==> src/rtl/fetch_if.sv <==
// ============================================================================
// Module  : fetch_if
// Brief   : Fetch-stage bundle: imem request/response, decode handshake, IF/ID.
// Rev     : 1.0  initial release
// ============================================================================
`default_nettype none

interface fetch_if #(
  parameter int PC_W    = 32,
  parameter int INSTR_W = 32
);
  logic               decode_en;
  logic               flush;
  logic               redirect;
  logic [PC_W-1:0]    redirect_pc;
  logic               ihit;
  logic [INSTR_W-1:0] iload;
  logic               iREN;
  logic [PC_W-1:0]    iaddr;
  logic [INSTR_W-1:0] instr_o;
  logic [PC_W-1:0]    npc_o;
  logic               valid_o;
  logic               halted_o;

  modport master (
    input  decode_en, flush, redirect, redirect_pc, ihit, iload,
    output iREN, iaddr, instr_o, npc_o, valid_o, halted_o
  );

  modport slave (
    output decode_en, flush, redirect, redirect_pc, ihit, iload,
    input  iREN, iaddr, instr_o, npc_o, valid_o, halted_o
  );
endinterface

`default_nettype wire

==> src/rtl/fetch_stage.sv <==
// ============================================================================
// Module  : fetch_stage
// Brief   : MIPS instruction fetch with PC, one-entry skid buffer and IF/ID latch.
// Rev     : 1.0  initial release
// ============================================================================
`default_nettype none

module fetch_stage #(
  parameter int              PC_W     = 32,
  parameter int              INSTR_W  = 32,
  parameter logic [PC_W-1:0] RESET_PC = '0,
  parameter logic [5:0]      HALT_OP  = 6'h3F
) (
  input  logic     CLK,
  input  logic     RST,
  fetch_if.master  bus
);

  typedef enum logic [0:0] {
    S_RUN  = 1'b0,
    S_HALT = 1'b1
  } state_t;

  state_t             state_q;
  logic [PC_W-1:0]    pc_q;
  logic [INSTR_W-1:0] instr_q;
  logic [PC_W-1:0]    npc_q;
  logic               valid_q;
  logic               buf_v_q;
  logic [INSTR_W-1:0] buf_instr_q;
  logic [PC_W-1:0]    buf_npc_q;

  logic [PC_W-1:0]    pc_inc;
  logic               squash;
  logic               hit_halt;

  assign pc_inc   = pc_q + PC_W'(4);
  assign squash   = bus.flush | bus.redirect;
  assign hit_halt = (bus.iload[31:26] == HALT_OP);

  // No request while the skid buffer is full, so one entry is always enough.
  assign bus.iREN     = (state_q == S_RUN) && !buf_v_q && !squash;
  assign bus.iaddr    = pc_q;
  assign bus.instr_o  = instr_q;
  assign bus.npc_o    = npc_q;
  assign bus.valid_o  = valid_q;
  assign bus.halted_o = (state_q == S_HALT);

  always_ff @(posedge CLK) begin
    if (RST) begin
      state_q     <= S_RUN;
      pc_q        <= RESET_PC;
      instr_q     <= '0;
      npc_q       <= '0;
      valid_q     <= 1'b0;
      buf_v_q     <= 1'b0;
      buf_instr_q <= '0;
      buf_npc_q   <= '0;
    end else if (squash) begin
      // A wrong-path HALT is cancelled along with everything in flight.
      state_q <= S_RUN;
      instr_q <= '0;
      npc_q   <= '0;
      valid_q <= 1'b0;
      buf_v_q <= 1'b0;
      if (bus.redirect) begin
        pc_q <= bus.redirect_pc;
      end
    end else if (buf_v_q) begin
      if (bus.decode_en) begin
        instr_q <= buf_instr_q;
        npc_q   <= buf_npc_q;
        valid_q <= 1'b1;
        buf_v_q <= 1'b0;
      end
    end else if (bus.ihit && (state_q == S_RUN)) begin
      if (bus.decode_en) begin
        instr_q <= bus.iload;
        npc_q   <= pc_inc;
        valid_q <= 1'b1;
      end else begin
        buf_instr_q <= bus.iload;
        buf_npc_q   <= pc_inc;
        buf_v_q     <= 1'b1;
      end
      if (hit_halt) begin
        state_q <= S_HALT;
      end else begin
        pc_q <= pc_inc;
      end
    end else if (bus.decode_en) begin
      instr_q <= '0;
      npc_q   <= '0;
      valid_q <= 1'b0;
    end
  end

endmodule

`default_nettype wire
==> src/flat_wrapper.sv <==
// flat-port wrapper written by rule: the top's interface ports become plain ports
module fetch_stage_flat 
#(
  parameter int              PC_W     = 32,
  parameter int              INSTR_W  = 32,
  parameter logic [PC_W-1:0] RESET_PC = '0,
  parameter logic [5:0]      HALT_OP  = 6'h3F
)
  (CLK, RST, bus_decode_en, bus_flush, bus_redirect, bus_redirect_pc, bus_ihit, bus_iload, bus_iREN, bus_iaddr, bus_instr_o, bus_npc_o, bus_valid_o, bus_halted_o);
  fetch_if #(.PC_W(PC_W), .INSTR_W(INSTR_W)) bus_i ();
  input  logic CLK;
  input  logic RST;
  input wire logic [$bits(bus_i.decode_en)-1:0] bus_decode_en;
  input wire logic [$bits(bus_i.flush)-1:0] bus_flush;
  input wire logic [$bits(bus_i.redirect)-1:0] bus_redirect;
  input wire logic [$bits(bus_i.redirect_pc)-1:0] bus_redirect_pc;
  input wire logic [$bits(bus_i.ihit)-1:0] bus_ihit;
  input wire logic [$bits(bus_i.iload)-1:0] bus_iload;
  output wire logic [$bits(bus_i.iREN)-1:0] bus_iREN;
  output wire logic [$bits(bus_i.iaddr)-1:0] bus_iaddr;
  output wire logic [$bits(bus_i.instr_o)-1:0] bus_instr_o;
  output wire logic [$bits(bus_i.npc_o)-1:0] bus_npc_o;
  output wire logic [$bits(bus_i.valid_o)-1:0] bus_valid_o;
  output wire logic [$bits(bus_i.halted_o)-1:0] bus_halted_o;
  assign bus_i.decode_en = bus_decode_en;
  assign bus_i.flush = bus_flush;
  assign bus_i.redirect = bus_redirect;
  assign bus_i.redirect_pc = bus_redirect_pc;
  assign bus_i.ihit = bus_ihit;
  assign bus_i.iload = bus_iload;
  assign bus_iREN = bus_i.iREN;
  assign bus_iaddr = bus_i.iaddr;
  assign bus_instr_o = bus_i.instr_o;
  assign bus_npc_o = bus_i.npc_o;
  assign bus_valid_o = bus_i.valid_o;
  assign bus_halted_o = bus_i.halted_o;
  fetch_stage #(.PC_W(PC_W), .INSTR_W(INSTR_W), .RESET_PC(RESET_PC), .HALT_OP(HALT_OP)) u_core (.CLK(CLK), .RST(RST), .bus(bus_i));
endmodule
==> config.mk <==
export PLATFORM = ihp-sg13g2
export DESIGN_NAME = fetch_stage_flat
export DESIGN_NICKNAME = d
export VERILOG_FILES = /design/src/rtl/fetch_if.sv /design/src/rtl/fetch_stage.sv /design/src/flat_wrapper.sv
export SDC_FILE = /design/constraint.sdc
export NUM_CORES = 1
export LEC_CHECK = 0
export ABC_AREA = 0
export BUFFER_PORTS_ARGS = -buffer_cell sg13g2_buf_2
export CAP_MARGIN = 20
export CORE_UTILIZATION = 50
export CTS_BUF_LIST = sg13g2_buf_4 sg13g2_buf_8
export DETAILED_ROUTE_END_ITERATION = 8
export GPL_TIMING_DRIVEN = 0
export MAX_ROUTING_LAYER = Metal4
export PLACE_DENSITY = 0.74
export SLEW_MARGIN = 20
export SYNTH_ARGS = -nofsm -noshare
export SYNTH_HDL_FRONTEND = slang
export SYNTH_SLANG_ARGS = --single-unit
==> constraint.sdc <==
create_clock -name CLK -period 2.7 [get_ports CLK]
set_input_delay 0 -clock CLK [delete_from_list [all_inputs] [get_ports CLK]]
set_output_delay 0 -clock CLK [all_outputs]
set_load 0.02 [all_outputs]
==> ihp-sg13g2_excerpts/config.mk <==
# Some lines of ihp-sg13g2/config.mk
# The design's config.mk overrides what is set with ?=.
export DONT_USE_CELLS += \
sg13g2_lgcp_1 \
sg13g2_sighold \
sg13g2_slgcp_1 \
sg13g2_dfrbp_2
export IO_PLACER_V ?= Metal2
export IO_PLACER_H ?= Metal3
export MIN_ROUTING_LAYER    ?= Metal2
export MAX_ROUTING_LAYER    ?= Metal5
==> ihp-sg13g2_excerpts/tech.lef <==
# Some lines of ihp-sg13g2/lef/sg13g2_tech.lef
LAYER Metal1
  TYPE ROUTING ;
  DIRECTION HORIZONTAL ;
  PITCH 0.42 ;
  WIDTH 0.16 ;
END Metal1
LAYER Metal2
  TYPE ROUTING ;
  DIRECTION VERTICAL ;
  PITCH 0.48 ;
  WIDTH 0.20 ;
END Metal2
LAYER Metal3
  TYPE ROUTING ;
  DIRECTION HORIZONTAL ;
  PITCH 0.42 ;
  WIDTH 0.20 ;
END Metal3
LAYER Metal4
  TYPE ROUTING ;
  DIRECTION VERTICAL ;
  PITCH 0.48 ;
  WIDTH 0.20 ;
END Metal4
LAYER Metal5
  TYPE ROUTING ;
  DIRECTION HORIZONTAL ;
  PITCH 0.42 ;
  WIDTH 0.20 ;
END Metal5
# Some lines of ihp-sg13g2/lef/sg13g2_stdcell.lef
SITE CoreSite
  CLASS CORE ;
  SIZE 0.48 BY 3.78 ;
END CoreSite
==> ihp-sg13g2_excerpts/setRC.tcl <==
# Some lines of ihp-sg13g2/setRC.tcl
# kohm/um and pF/um, for estimates until the routed wires are extracted.
set_layer_rc -layer Metal2 -resistance 2.53519E-03 -capacitance 1.69121E-04
set_layer_rc -layer Metal3 -resistance 1.54329E-03 -capacitance 1.82832E-04
set_layer_rc -layer Metal4 -resistance 6.31424E-04 -capacitance 1.66454E-04
set_layer_rc -layer Metal5 -resistance 6.84051E-04 -capacitance 8.57431E-05
set_wire_rc -signal -resistance 2.07259E-03 -capacitance 1.73072E-04
set_wire_rc -clock -resistance 2.48603E-03 -capacitance 1.44812E-04
==> ihp-sg13g2_excerpts/cells.lib <==
/* Parts of the Liberty data used for synthesis and timing (excerpt, values as in the source). It
   holds, for a selection of cell families, the type with the most instances after synthesis (run
   1). Some cells of the worst setup path after synthesis (run 1) are included. Some of that path's
   arcs have their delay table, with only the index points near the path's slews and loads. Further
   tables are examples, with their first few index points only. Other cells, attributes and tables
   are omitted. */
/* ihp-sg13g2/lib/sg13g2_stdcell_typ_1p20V_25C.lib */
library (sg13g2_stdcell_typ_1p20V_25C) {
  delay_model : table_lookup;
  capacitive_load_unit (1,pf);
  leakage_power_unit : "1pW";
  time_unit : "1ns";
  voltage_unit : "1V";
  nom_temperature : 25;
  nom_voltage : 1.2;
  operating_conditions (sg13g2_stdcell_typ_1p20V_25C) {
    process : 1;
    temperature : 25;
    voltage : 1.2;
  }
  power_lut_template (POWER_7x7ds1) {
    variable_1 : input_transition_time;
    variable_2 : total_output_net_capacitance;
  }
  lu_table_template (TIMING_DELAY_7x7ds1) {
    variable_1 : input_net_transition;
    variable_2 : total_output_net_capacitance;
  }
  power_lut_template (passive_POWER_7x1ds1) {
    variable_1 : input_transition_time;
  }
  cell (sg13g2_a21oi_1) {
    area : 9.072;
    cell_leakage_power : 114.477;
    pin (Y) {
      direction : "output";
      function : "!((A1*A2)+B1)";
      internal_power () {
        related_pin : "B1";
        rise_power (POWER_7x7ds1) {
          index_1 ("0.0186, 0.0966");
          index_2 ("0.001, 0.0234, 0.039");
          values ( \
            "0.00220478, 0.00264468, 0.0026041", \
            "0.00214634, 0.00240001, 0.00244723" \
          );
        }
      }
    }
    pin (A1) {
      direction : "input";
      capacitance : 0.00301392;
    }
    pin (A2) {
      direction : "input";
      capacitance : 0.00304949;
    }
    pin (B1) {
      direction : "input";
      capacitance : 0.00287829;
    }
  }
  cell (sg13g2_buf_16) {
    area : 45.36;
    pin (X) {
      direction : "output";
      function : "A";
      timing () {
        related_pin : "A";
        timing_sense : positive_unate;
        timing_type : combinational;
        cell_rise (TIMING_DELAY_7x7ds1) {
          index_1 ("0.0966, 0.174");
          index_2 ("0.001, 0.3744");
          values ( \
            "0.09361, 0.168776", \
            "0.118026, 0.195208" \
          );
        }
      }
    }
    pin (A) {
      direction : "input";
      capacitance : 0.0170499;
    }
  }
  cell (sg13g2_dfrbpq_1) {
    area : 48.9888;
    cell_leakage_power : 510.516;
    pin (Q) {
      direction : "output";
      function : "IQ";
    }
    pin (CLK) {
      direction : "input";
      capacitance : 0.00276968;
      internal_power () {
        rise_power (passive_POWER_7x1ds1) {
          index_1 ("0.0186, 0.0966, 0.174");
          values ( \
            "0.0110468, 0.0106605, 0.0106869" \
          );
        }
      }
    }
    pin (D) {
      direction : "input";
      capacitance : 0.00141962;
    }
    pin (RESET_B) {
      direction : "input";
      capacitance : 0.00508666;
    }
    ff (IQ,IQN) {
      clear : "RESET_B'";
      clocked_on : "CLK";
      next_state : "D";
    }
  }
  cell (sg13g2_nand3_1) {
    area : 9.072;
    pin (Y) {
      direction : "output";
      function : "!(A*B*C)";
      timing () {
        related_pin : "A";
        timing_sense : negative_unate;
        timing_type : combinational;
        cell_fall (TIMING_DELAY_7x7ds1) {
          index_1 ("0.0186, 0.0966");
          index_2 ("0.001, 0.0234, 0.039");
          values ( \
            "0.0439296, 0.180243, 0.273306", \
            "0.0694206, 0.217081, 0.310674" \
          );
        }
      }
    }
    pin (A) {
      direction : "input";
      capacitance : 0.00287977;
    }
    pin (B) {
      direction : "input";
      capacitance : 0.00300949;
    }
    pin (C) {
      direction : "input";
      capacitance : 0.00297917;
    }
  }
  cell (sg13g2_nor2_1) {
    area : 7.2576;
    cell_leakage_power : 82.9235;
    pin (Y) {
      direction : "output";
      function : "!(A+B)";
    }
    pin (A) {
      direction : "input";
      capacitance : 0.00304068;
    }
    pin (B) {
      direction : "input";
      capacitance : 0.00291906;
    }
  }
  cell (sg13g2_nor4_2) {
    area : 21.7728;
    pin (Y) {
      direction : "output";
      function : "!(A+B+C+D)";
      timing () {
        related_pin : "A";
        timing_sense : negative_unate;
        timing_type : combinational;
        cell_rise (TIMING_DELAY_7x7ds1) {
          index_1 ("0.0186, 0.0966, 0.174");
          index_2 ("0.001, 0.0468");
          values ( \
            "0.111204, 0.386114", \
            "0.13666, 0.41212", \
            "0.153314, 0.431654" \
          );
        }
      }
    }
    pin (A) {
      direction : "input";
      capacitance : 0.00575888;
    }
    pin (B) {
      direction : "input";
      capacitance : 0.00571716;
    }
    pin (C) {
      direction : "input";
      capacitance : 0.00567206;
    }
    pin (D) {
      direction : "input";
      capacitance : 0.00553397;
    }
  }
  cell (sg13g2_or4_1) {
    area : 14.5152;
    pin (X) {
      direction : "output";
      function : "(A+B+C+D)";
      timing () {
        related_pin : "C";
        timing_sense : positive_unate;
        timing_type : combinational;
        cell_fall (TIMING_DELAY_7x7ds1) {
          index_1 ("0.0966, 0.174, 0.3294, 0.6408");
          index_2 ("0.001, 0.0234");
          values ( \
            "0.191865, 0.279143", \
            "0.213231, 0.301363", \
            "0.247228, 0.338341", \
            "0.297217, 0.393971" \
          );
        }
      }
    }
    pin (A) {
      direction : "input";
      capacitance : 0.00258785;
    }
    pin (B) {
      direction : "input";
      capacitance : 0.00249715;
    }
    pin (C) {
      direction : "input";
      capacitance : 0.00246439;
    }
    pin (D) {
      direction : "input";
      capacitance : 0.00238229;
    }
  }
}
* Cells and area after synthesis (run 1), for the excerpt's cell types
** Instances and area
- dfrbpq_1 :: number 163, area of all instances 7985.2 um2
- a21oi_1 :: number 122, area of all instances 1106.8 um2
- nor2_1 :: number 92, area of all instances 667.7 um2
- nand3_1 :: number 42, area of all instances 381.0 um2
- nor4_2 :: number 3, area of all instances 65.3 um2
- or4_1 :: number 2, area of all instances 29.0 um2
- buf_16 :: number 1, area of all instances 45.4 um2
- other types (30) :: number 589, area of all instances 5775.8 um2
- all cells :: number 1014, area of all instances 16056.2 um2

* Cell delays on the worst setup path before layout (run 1)
OpenSTA, ideal clock, no wires.
** Launch
- Path kind :: register to register
- Launch clock arrival :: 0.0000 ns
** Arc by arc
- dfrbpq_1 :: pins CLK->Q, edge in and out rise->rise, input slew 0.0000 ns, fanout 2, output load 0.0373 pF, cell delay 0.2511 ns
- buf_16 :: pins A->X, edge in and out rise->rise, input slew 0.1589 ns, fanout 7, output load 0.0206 pF, cell delay 0.1173 ns
- nand3_1 :: pins A->Y, edge in and out rise->fall, input slew 0.0260 ns, fanout 4, output load 0.0172 pF, cell delay 0.1456 ns
- nor4_2 :: pins A->Y, edge in and out fall->rise, input slew 0.1724 ns, fanout 1, output load 0.0087 pF, cell delay 0.1998 ns
- buf_8 :: pins A->X, edge in and out rise->rise, input slew 0.1487 ns, fanout 10, output load 0.0307 pF, cell delay 0.1222 ns
- nand4_1 :: pins D->Y, edge in and out rise->fall, input slew 0.0346 ns, fanout 4, output load 0.0153 pF, cell delay 0.2025 ns
- or4_1 :: pins C->X, edge in and out fall->fall, input slew 0.2127 ns, fanout 1, output load 0.0029 pF, cell delay 0.2293 ns
- nand4_1 :: pins C->Y, edge in and out fall->rise, input slew 0.0443 ns, fanout 1, output load 0.0014 pF, cell delay 0.0450 ns
** At the end point
- Arrival :: 1.3129 ns
- Required time :: 2.5786 ns
- Path slack :: 1.2658 ns

==> summary.txt, run 1 <==
Status
  • Result of the run: complete, but fails checks
  • Failing checks: max-fanout violations

Cells and area
  • Count of non-filler cells in the finished layout: between 1500 and 2000
  • Antenna cell count: 0
  • Layout cell share with drive strength beyond 1: ~17%
  • NumNets Final: 1607
  • Area grow syn2layout: 34.1%
  • Fill cells: 1578
  • Design area: about 22000 sq um

Placed design
  • DP Wirelength: about 35 mm
  • Worst slack after detailed placement: 0.677 ns
  • Cell area reported after detailed placement: just under 20000 sq um
  • Number of port buffers: 165
  • Number of placed instances, taps included: about 1400
  • Routability Congestion: 0.678

STA
  • Final Cycle Share: ~77%
  • Count of final hold-check violations: 0
  • Final setup vio count: 0
  • Transition time of the tightest slew-check pin: 0.472 ns
  • Max-fanout violation count: 1
  • Total negative slack for setup checks: 0 ns
  • FMAX: between 0.4 and 0.5 GHz
  • Slew margin rel.: between 80% and 90%
  • Setup repair after global routing missed its margin: false
  • Minimum clock period: between 2 and 2.5 ns
  • Final clock skew: approximately 0.011 ns
  • Worst hold slack after final layout: approximately 0.062 ns
  • Worst Slack Setup Final: approximately 0.61 ns
  • Number of pins exceeding their max-slew limit in the final report: 0

Global route
  • Maximum number of pins on one net before global-route repair: 17
  • Vias in the first global route: between 9000 and 10000
  • GR Util All Layers: roughly 18%
  • Antenna violations before repair: 0
  • Overflow left after global routing: 0
  • First-pass GRT wire length: roughly 68 mm

Logic synthesis
  • Number of distinct library cells after synthesis: 37
  • Portion of synthesized cell area occupied by the leading cell type: roughly half
  • Cell area after technology mapping: 16100 sq um
  • Sequential cell area fraction in the yosys report: between 40% and 50%
  • Synthesized flop and latch total: approximately 160
  • Most instantiated flip-flop cell in the synthesis netlist: dfrbpq_1
  • Synthesized instance count: 1014
  • Most frequent cell after synthesis: dfrbpq_1
  • Synth top cells by count: 163 x dfrbpq_1, 122 x a21oi_1, 92 x nor2_1
  • Average cell area after synthesis: between 15 and 20 sq um
  • Cell accounting for the most synthesized area: dfrbpq_1
  • Number of warning messages in the yosys log: 1
  • Biggest area contributors in the synthesized netlist: dfrbpq_1 50%, a21oi_1 6.9%, o21ai_1 4.6%

Clock network
  • TritonCTS clock tree: built
  • TritonCTS sink count: between 150 and 200
  • Max Buffers Root-to-Sink: 3
  • Clock network latency to the later pin of the worst-skew pair: slightly above 0.3 ns
  • Maximum level of the CTS H-tree: 5
  • Clock buffers created by TritonCTS: 49
  • Cell at the root of the clock tree: buf_8
  • Clock-pin slew on the worst setup and hold paths: approximately 0.03 ns

Floorplanning
  • Area enclosed by the die boundary: around 46000 sq um
  • Placement row count: 47
  • Core Box Area: between 30000 and 40000 sq um
  • Chip width: 214 um
  • Count of inserted tapcells: 0
  • Overall die height: between 200 and 250 um
  • Starting utilization of the core area: between 50% and 60%
  • Top-level port count: about 170

Critical path
  • Destination of the worst register-to-register timing path: u_core.buf_instr_q[7]$_SDFFE_PP0P_
  • Critical setup path kind: register to register
  • Data required time of the worst path: about 2.9 ns
  • Startpoint types: register
  • Worst R2R Path Depth: 12
  • Max FO, Critical Path: 8
  • R2R setup slack: between 0.6 and 0.7 ns
  • Crit end category: register
  • Worst reg2reg path startpoint: u_core.buf_v_q$_SDFF_PP0_
  • CP max stage delay: between 0.2 and 0.25 ns
  • Data arrival time of the critical path: between 2 and 2.5 ns
  • Library cell contributing the largest single delay on the critical path: buf_1
  • Ordered list of cells on the worst path: buf_2 > or2_1 > buf_1 > nor2_1 > buf_2 > buf_1 > buf_2 > buf_1 > buf_2 > buf_1 > nand3_1 > a21oi_1

Min path
  • Hold_sp: bus_redirect_pc[21]
  • Instance count along the most critical hold path: 4
  • Hold Path Sink: u_core.bus.iaddr[21]$_SDFFE_PP0P_
  • Class of the tightest hold or removal check: input port to register

Detailed routing
  • Number of vias after detailed routing: a little over 9000
  • Via density per instance: around 6
  • Initial detailed-routing violation count: slightly above 600
  • Total routed wirelength: between 40 and 50 mm
  • Number of DRC violations after detailed routing: 0
  • Detailed-routing iteration count for the pre-antenna-repair pass: 5
  • WL/cell: between 20 and 30 um
  • Remaining antenna violation count after routing: 0

Power and ir drop
  • Clock Power Share: approximately a third
  • Sequential group share of total power: 56.0%
  • Largest vdd supply drop: 0.00463 V
  • Net Sw Power: 1.14 mW
  • Total power density per cell area: approximately 280 nW/um^2
  • Share of total power consumed by net switching: between 10% and 20%
  • Internal power: between 4 and 5 mW
  • Comb power frac: under 10%
  • Leakage power summed over all cells: between 700 and 800 nW

Job
  • Number of maximum-capacitance constraint violations: 0
==> power groups by stage <==
stage                     Combinational [mW]  Clock, mW  Sequential (mW)
after floorplan                        0.260          0             3.45
after global placement                 0.461          0             3.42
after detailed placement               0.495          0             3.43
after CTS                              0.554       2.10             3.40
after global routing                   0.616       2.22             3.40
final                                  0.568       2.10             3.40
==> worst max-delay path by stage <==
| stage | startpoint | end | cells after the start |
|---|---|---|---|
| 2_1_floorplan | u_core.bus.iaddr[14]$_SDFFE_PP0P_ | u_core.bus.iaddr[26]$_SDFFE_PP0P_ | 7 |
| 3_3_place_gp | u_core.bus.iaddr[26]$_SDFFE_PP0P_ | u_core.bus.iaddr[30]$_SDFFE_PP0P_ | 7 |
| 3_5_place_dp | u_core.buf_v_q$_SDFF_PP0_ | u_core.buf_instr_q[7]$_SDFFE_PP0P_ | 12 |
| 4_1_cts | u_core.buf_v_q$_SDFF_PP0_ | u_core.buf_instr_q[7]$_SDFFE_PP0P_ | 12 |
| 5_1_grt | u_core.buf_v_q$_SDFF_PP0_ | u_core.buf_instr_q[7]$_SDFFE_PP0P_ | 12 |
| 6_report | u_core.buf_v_q$_SDFF_PP0_ | u_core.buf_instr_q[7]$_SDFFE_PP0P_ | 12 |
==> cells in the final DEF (no fill, tap or decap), types with 27 or more instances in the layout <==
| cell type | n |
|---|---|
| tiehi | 163 |
| nand3_1 | 42 |
| nor3_1 | 55 |
| buf_2 | 198 |
| o21ai_1 | 82 |
| buf_8 | 57 |
| buf_1 | 154 |
| nand2_1 | 90 |
| a21oi_1 | 122 |
| nand4_1 | 27 |
| a22oi_1 | 34 |
| dlygate4sd3_1 | 63 |
| nor2_1 | 92 |
| dfrbpq_1 | 163 |
| a221oi_1 | 35 |
==> per-layer routing <==
| metal | track usage, % | wire [um] | vias up |
|---|---|---|---|
| Metal2 | 32.5 | 22500 | 4339 |
| Metal1 | - | - | 4598 |
| Metal4 | 0.405 | 2790 | 0 |
| Metal5 | - | 0 | - |
| Metal3 | 21.0 | 20300 | 407 |
==> what timing repair did <==
item                       in CTS  in global routing
hold buffers                   63                  0
hold endpoints to repair       95                  0
setup buffers                   0                  0
resized for setup               0                  0
setup endpoints to repair       0                  0
==> flip-flops by register name, indices dropped and copies added (netlist names) <==
| name | cells |
|---|---|
| u_core.buf_v_q | 1 |
| u_core.bus.instr_o | 32 |
| u_core.bus.valid_o | 1 |
| u_core.buf_npc_q | 32 |
| u_core.bus.npc_o | 32 |
| u_core.bus.iaddr | 32 |
| u_core.bus.halted_o | 1 |
| u_core.buf_instr_q | 32 |
==> kinds of logic after synthesis <==
group	share of synthesized area, %
other	0.0452
XOR/XNOR	2.35
multiplexers	0.791
AO/OA/AOI/OAI	18.0
AND/OR/NAND/NOR	21.5
flip-flops	49.7
buffers and inverters	7.55
==> worst max-delay path: cells and delay by family (launching register included) <==
kind	cells	cell delay, ns
compound gates	1	0.11
buf+inv	8	1.35
flops	1	0.16
simple gates	3	0.32
==> final cells by class <==
cell class	count	area (sq um)	area share (%)
repair buffers	310	3120	14.5
multi-input cells	714	6850	31.8
clock buffers	49	1160	5.37
clock inverters	3	16.3	0.0759
tie cells	163	1180	5.50
plain buffers	118	1110	5.18
inverters	18	98.0	0.455
flip-flops and latches	163	7990	37.1
==> through the flow <==
step	utilization [%]	total power, mW
final	67.9	6.07
after CTS	67.9	6.05
after global routing	67.9	6.24
after global placement	59.0	3.88
after floorplan	-	3.71
after detailed placement	60.9	3.92
(Power assumes the default switching activity.)
==> inputs of run 2 (changes only) <==
--- a/config.mk
+++ b/config.mk
@@ -13,7 +13,7 @@
 export DETAILED_ROUTE_END_ITERATION = 8
 export GPL_TIMING_DRIVEN = 0
 export MAX_ROUTING_LAYER = Metal4
-export PLACE_DENSITY = 0.74
+export PLACE_DENSITY = 0.77
 export SLEW_MARGIN = 20
 export SYNTH_ARGS = -nofsm -noshare
 export SYNTH_HDL_FRONTEND = slang
==> constraint.sdc (replaced) <==
create_clock -name CLK -period 1.9 [get_ports CLK]
set_input_delay 0 -clock CLK [delete_from_list [all_inputs] [get_ports CLK]]
set_output_delay 0 -clock CLK [all_outputs]
set_load 0.02 [all_outputs]
==> run 2 against run 1 <==
Effect of this change:
- the flow still finishes with violations (max-fanout violations)
- register-to-register slack got worse by 0.56 ns
- critical path depth fell by 1
- power grew 42%
- global-route usage decreased by 0.31 points
- final cell count rose by 0.13%
- clock skew shrank 0.0029 ns
- core utilization is 0.063 points higher
- cell area barely moved
- largest cell class unchanged
==> summary.txt, run 2 (same netlist as run 1, synthesis figures left out) <==
Status
  • Result of the run: complete, but fails checks
  • Failing checks: max-fanout violations

Power and ir drop
  • Comb power frac: 9.4% (about the same)
  • Total power density per cell area: 399 nW/um^2 (+42%)
  • Internal power: 7.00 mW (+42%)
  • Sequential group share of total power: 56.1% (about the same)
  • Largest vdd supply drop: 0.00918 V (+98%)
  • Total Power: 8.60 mW (+42%)
  • Leakage power summed over all cells: 773 nW (about the same)
  • Clock Power Share: 34.5% (about the same)
  • Net Sw Power: 1.61 mW (+41%)
  • Share of total power consumed by net switching: 18.7% (-0.17 points)

Global route
  • Overflow left after global routing: 0 (unchanged)
  • GR Util All Layers: 17.9% (-0.31 points)
  • Vias in the first global route: 9514 (+0.78%)
  • Antenna violations before repair: 0 (unchanged)
  • Maximum number of pins on one net before global-route repair: 17 (unchanged)
  • First-pass GRT wire length: 67.6 mm (-1.2%)

Critical path
  • Worst Setup EP: u_core.bus.iaddr[25]$_SDFFE_PP0P_
  • CP max stage delay: 0.20 ns (-0.04 ns)
  • Ordered list of cells on the worst path: buf_2 > nand4_1 > buf_4 > nor2_1 > buf_4 > buf_1 > buf_2 > buf_1 > nand4_1 > a221oi_1 > a21o_1
  • Launching element of the worst setup path: u_core.bus.iaddr[2]$_SDFFE_PP0P_
  • Worst R2R Path Depth: 11 (-1)
  • Worst reg2reg path startpoint: u_core.bus.iaddr[2]$_SDFFE_PP0P_
  • CP top delay family: buffers and inverters
  • Data required time of the worst path: 2.09 ns (-0.78 ns)
  • R2R setup slack: 0.06 ns (-0.56 ns)
  • Critical setup path kind: register to register
  • Data arrival time of the critical path: 2.04 ns (-0.21 ns)
  • Destination of the worst register-to-register timing path: u_core.bus.iaddr[25]$_SDFFE_PP0P_
  • Startpoint types: register
  • Bufs and invs on worst path: 6 (-2)
  • Max FO, Critical Path: 8 (unchanged)
  • Path length in cells of the critical path: 11 (-1)
  • Library cell contributing the largest single delay on the critical path: buf_1
  • Crit end category: register

STA
  • Worst hold slack after final layout: 0.0282 ns (-0.0334 ns)
  • Minimum clock period: 1.84 ns (-0.243 ns)
  • FMAX: 0.542 GHz (+13%)
  • Final clock skew: 0.00765 ns (-0.00289 ns)
  • Count of final hold-check violations: 0 (unchanged)
  • Number of pins exceeding their max-slew limit in the final report: 0 (unchanged)
  • Slew margin rel.: 79.6% (-1.6 points)
  • Final Cycle Share: 97.0% (+20 points)
  • Total negative slack for setup checks: 0 ns (unchanged)
  • Final setup vio count: 0 (unchanged)
  • Max-fanout violation count: 1 (unchanged)
  • Transition time of the tightest slew-check pin: 0.511 ns (+0.0390 ns)

Cells and area
  • Combined area of the multi-input logic cells: 6850 sq um (unchanged)
  • Register area: 7990 sq um (unchanged)
  • NumNets Final: 1609 (+0.12%)
  • Most used cells in the layout excluding fill and tap cells: 202 x buf_2, 163 x dfrbpq_1, 163 x tiehi
  • Most common cell after layout, fill and taps aside: buf_2
  • Area grow syn2layout: 34.2% (about the same)
  • Antenna cell count: 0 (unchanged)
  • Fill cells: 1549 (-1.8%)
  • Layout cell share with drive strength beyond 1: 17.8% (+0.30 points)

Floorplanning
  • Count of inserted tapcells: 0 (unchanged)
  • Placement row count: 47 (unchanged)
  • Top-level port count: 169 (unchanged)
  • Overall die height: 214 um (unchanged)
  • Chip width: 214 um (unchanged)
  • Core Box Area: 31700 sq um (unchanged)
  • Area enclosed by the die boundary: 45900 sq um (unchanged)
  • Starting utilization of the core area: 50.6% (unchanged)

Detailed routing
  • WL/cell: 29.3 um (-1.0%)
  • WL Metal4: 2.71 mm (-2.7%)
  • Initial detailed-routing violation count: 652 (+6.2%)
  • Via density per instance: 6.05 (-0.47%)
  • Total routed wirelength: 45.2 mm (-0.87%)
  • Remaining antenna violation count after routing: 0 (unchanged)
  • Number of DRC violations after detailed routing: 0 (unchanged)
  • Sum of routed wire segments on Metal2: 22.5 mm (+0.33%)
  • Metal3 layer wire length in the routed design: 19.9 mm (-1.9%)
  • Detailed-routing iteration count for the pre-antenna-repair pass: 4 (-1)
  • Number of vias after detailed routing: 9312 (-0.34%)

Clock network
  • Cell at the root of the clock tree: buf_8
  • Clock-pin slew on the worst setup and hold paths: 0.03 ns (about the same)
  • TritonCTS clock tree: built
  • Clock buffers created by TritonCTS: 49 (unchanged)
  • Clock network latency to the later pin of the worst-skew pair: 0.31 ns (about the same)
  • Maximum level of the CTS H-tree: 5 (unchanged)
  • Max Buffers Root-to-Sink: 3 (unchanged)
  • TritonCTS sink count: 163 (unchanged)

Job
  • Number of maximum-capacitance constraint violations: 0 (unchanged)

Placed design
  • Routability Congestion: 0.653 (-3.6%)
  • Number of port buffers: 165 (unchanged)
  • DP Wirelength: 35.1 mm (-0.22%)

Min path
  • Class of the tightest hold or removal check: input port to register
-- run 2: timing repair --
| item | 4_1_cts | 5_1_grt |
|---|---|---|
| cloned | 0 | 0 |
| endpoints found under the hold margin | 94 | 0 |
| hold buffers | 62 | 0 |
| gates resized for setup | 2 | 2 |
| setup endpoints to repair | 8 | 15 |
| setup buffers | 0 | 3 |
| pin swaps | 0 | 2 |
-- run 2: power by group through the flow --
stage / clock (mW) / sequential, mW / combinational [mW]
4_1_cts: 2.97 / 4.83 / 0.785
3_3_place_gp: 0 / 4.86 / 0.653
6_report: 2.97 / 4.83 / 0.806
3_5_place_dp: 0 / 4.87 / 0.703
2_1_floorplan: 0 / 4.90 / 0.369
5_1_grt: 3.13 / 4.84 / 0.871
-- run 2: final cells by class --
type,instances,share of cell area [%]
clock buffer,49,5.36
multi-input combinational,714,31.8
timing repair buffer,312,14.6
clock inverter,3,0.0758
tie,163,5.49
buffer,118,5.17
sequential,163,37.1
inverter,18,0.455
-- run 2: worst register-to-register path, stage by stage, from the launching register on --
cell,delay (ns)
dfrbpq_1,0.18
buf_2,0.14
nand4_1,0.13
buf_4,0.13
nor2_1,0.08
buf_4,0.11
buf_1,0.16
buf_2,0.15
buf_1,0.20
nand4_1,0.16
a221oi_1,0.18
a21o_1,0.10
-- run 2: worst min-delay path by stage --
stage	from	end	slack, ns	cells past startpoint
global placement	bus_iload[18]	u_core.buf_instr_q[18]$_SDFFE_PP0P_	0.18	3
CTS	bus_redirect_pc[10]	u_core.bus.iaddr[10]$_SDFFE_PP0P_	0.01	4
finish	bus_redirect_pc[10]	u_core.bus.iaddr[10]$_SDFFE_PP0P_	0.03	4
detailed placement	bus_iload[22]	u_core.buf_instr_q[22]$_SDFFE_PP0P_	0.19	3
global route	bus_redirect_pc[21]	u_core.bus.iaddr[21]$_SDFFE_PP0P_	0.02	4
floorplan	bus_iload[11]	u_core.buf_instr_q[11]$_SDFFE_PP0P_	0.11	2
-- run 2: per-layer routing --
layer	part of all wire, %	GRT usage (%)
Metal2	50	32.0
Metal3	44	20.5
Metal4	6.0	0.569
Metal5	0	-
-- run 2: through the flow --
stage	instance area, sq um	instances	setup WS, ns	util, %
after detailed placement	19300	1423	-0.0945	60.9
final	21500	1540	0.0561	67.9
after CTS	21500	1537	0.0165	67.8
after global placement	18700	1341	0.330	59.0
after floorplan	17200	1176	0.466	-
after global routing	21500	1540	-0.00227	67.9
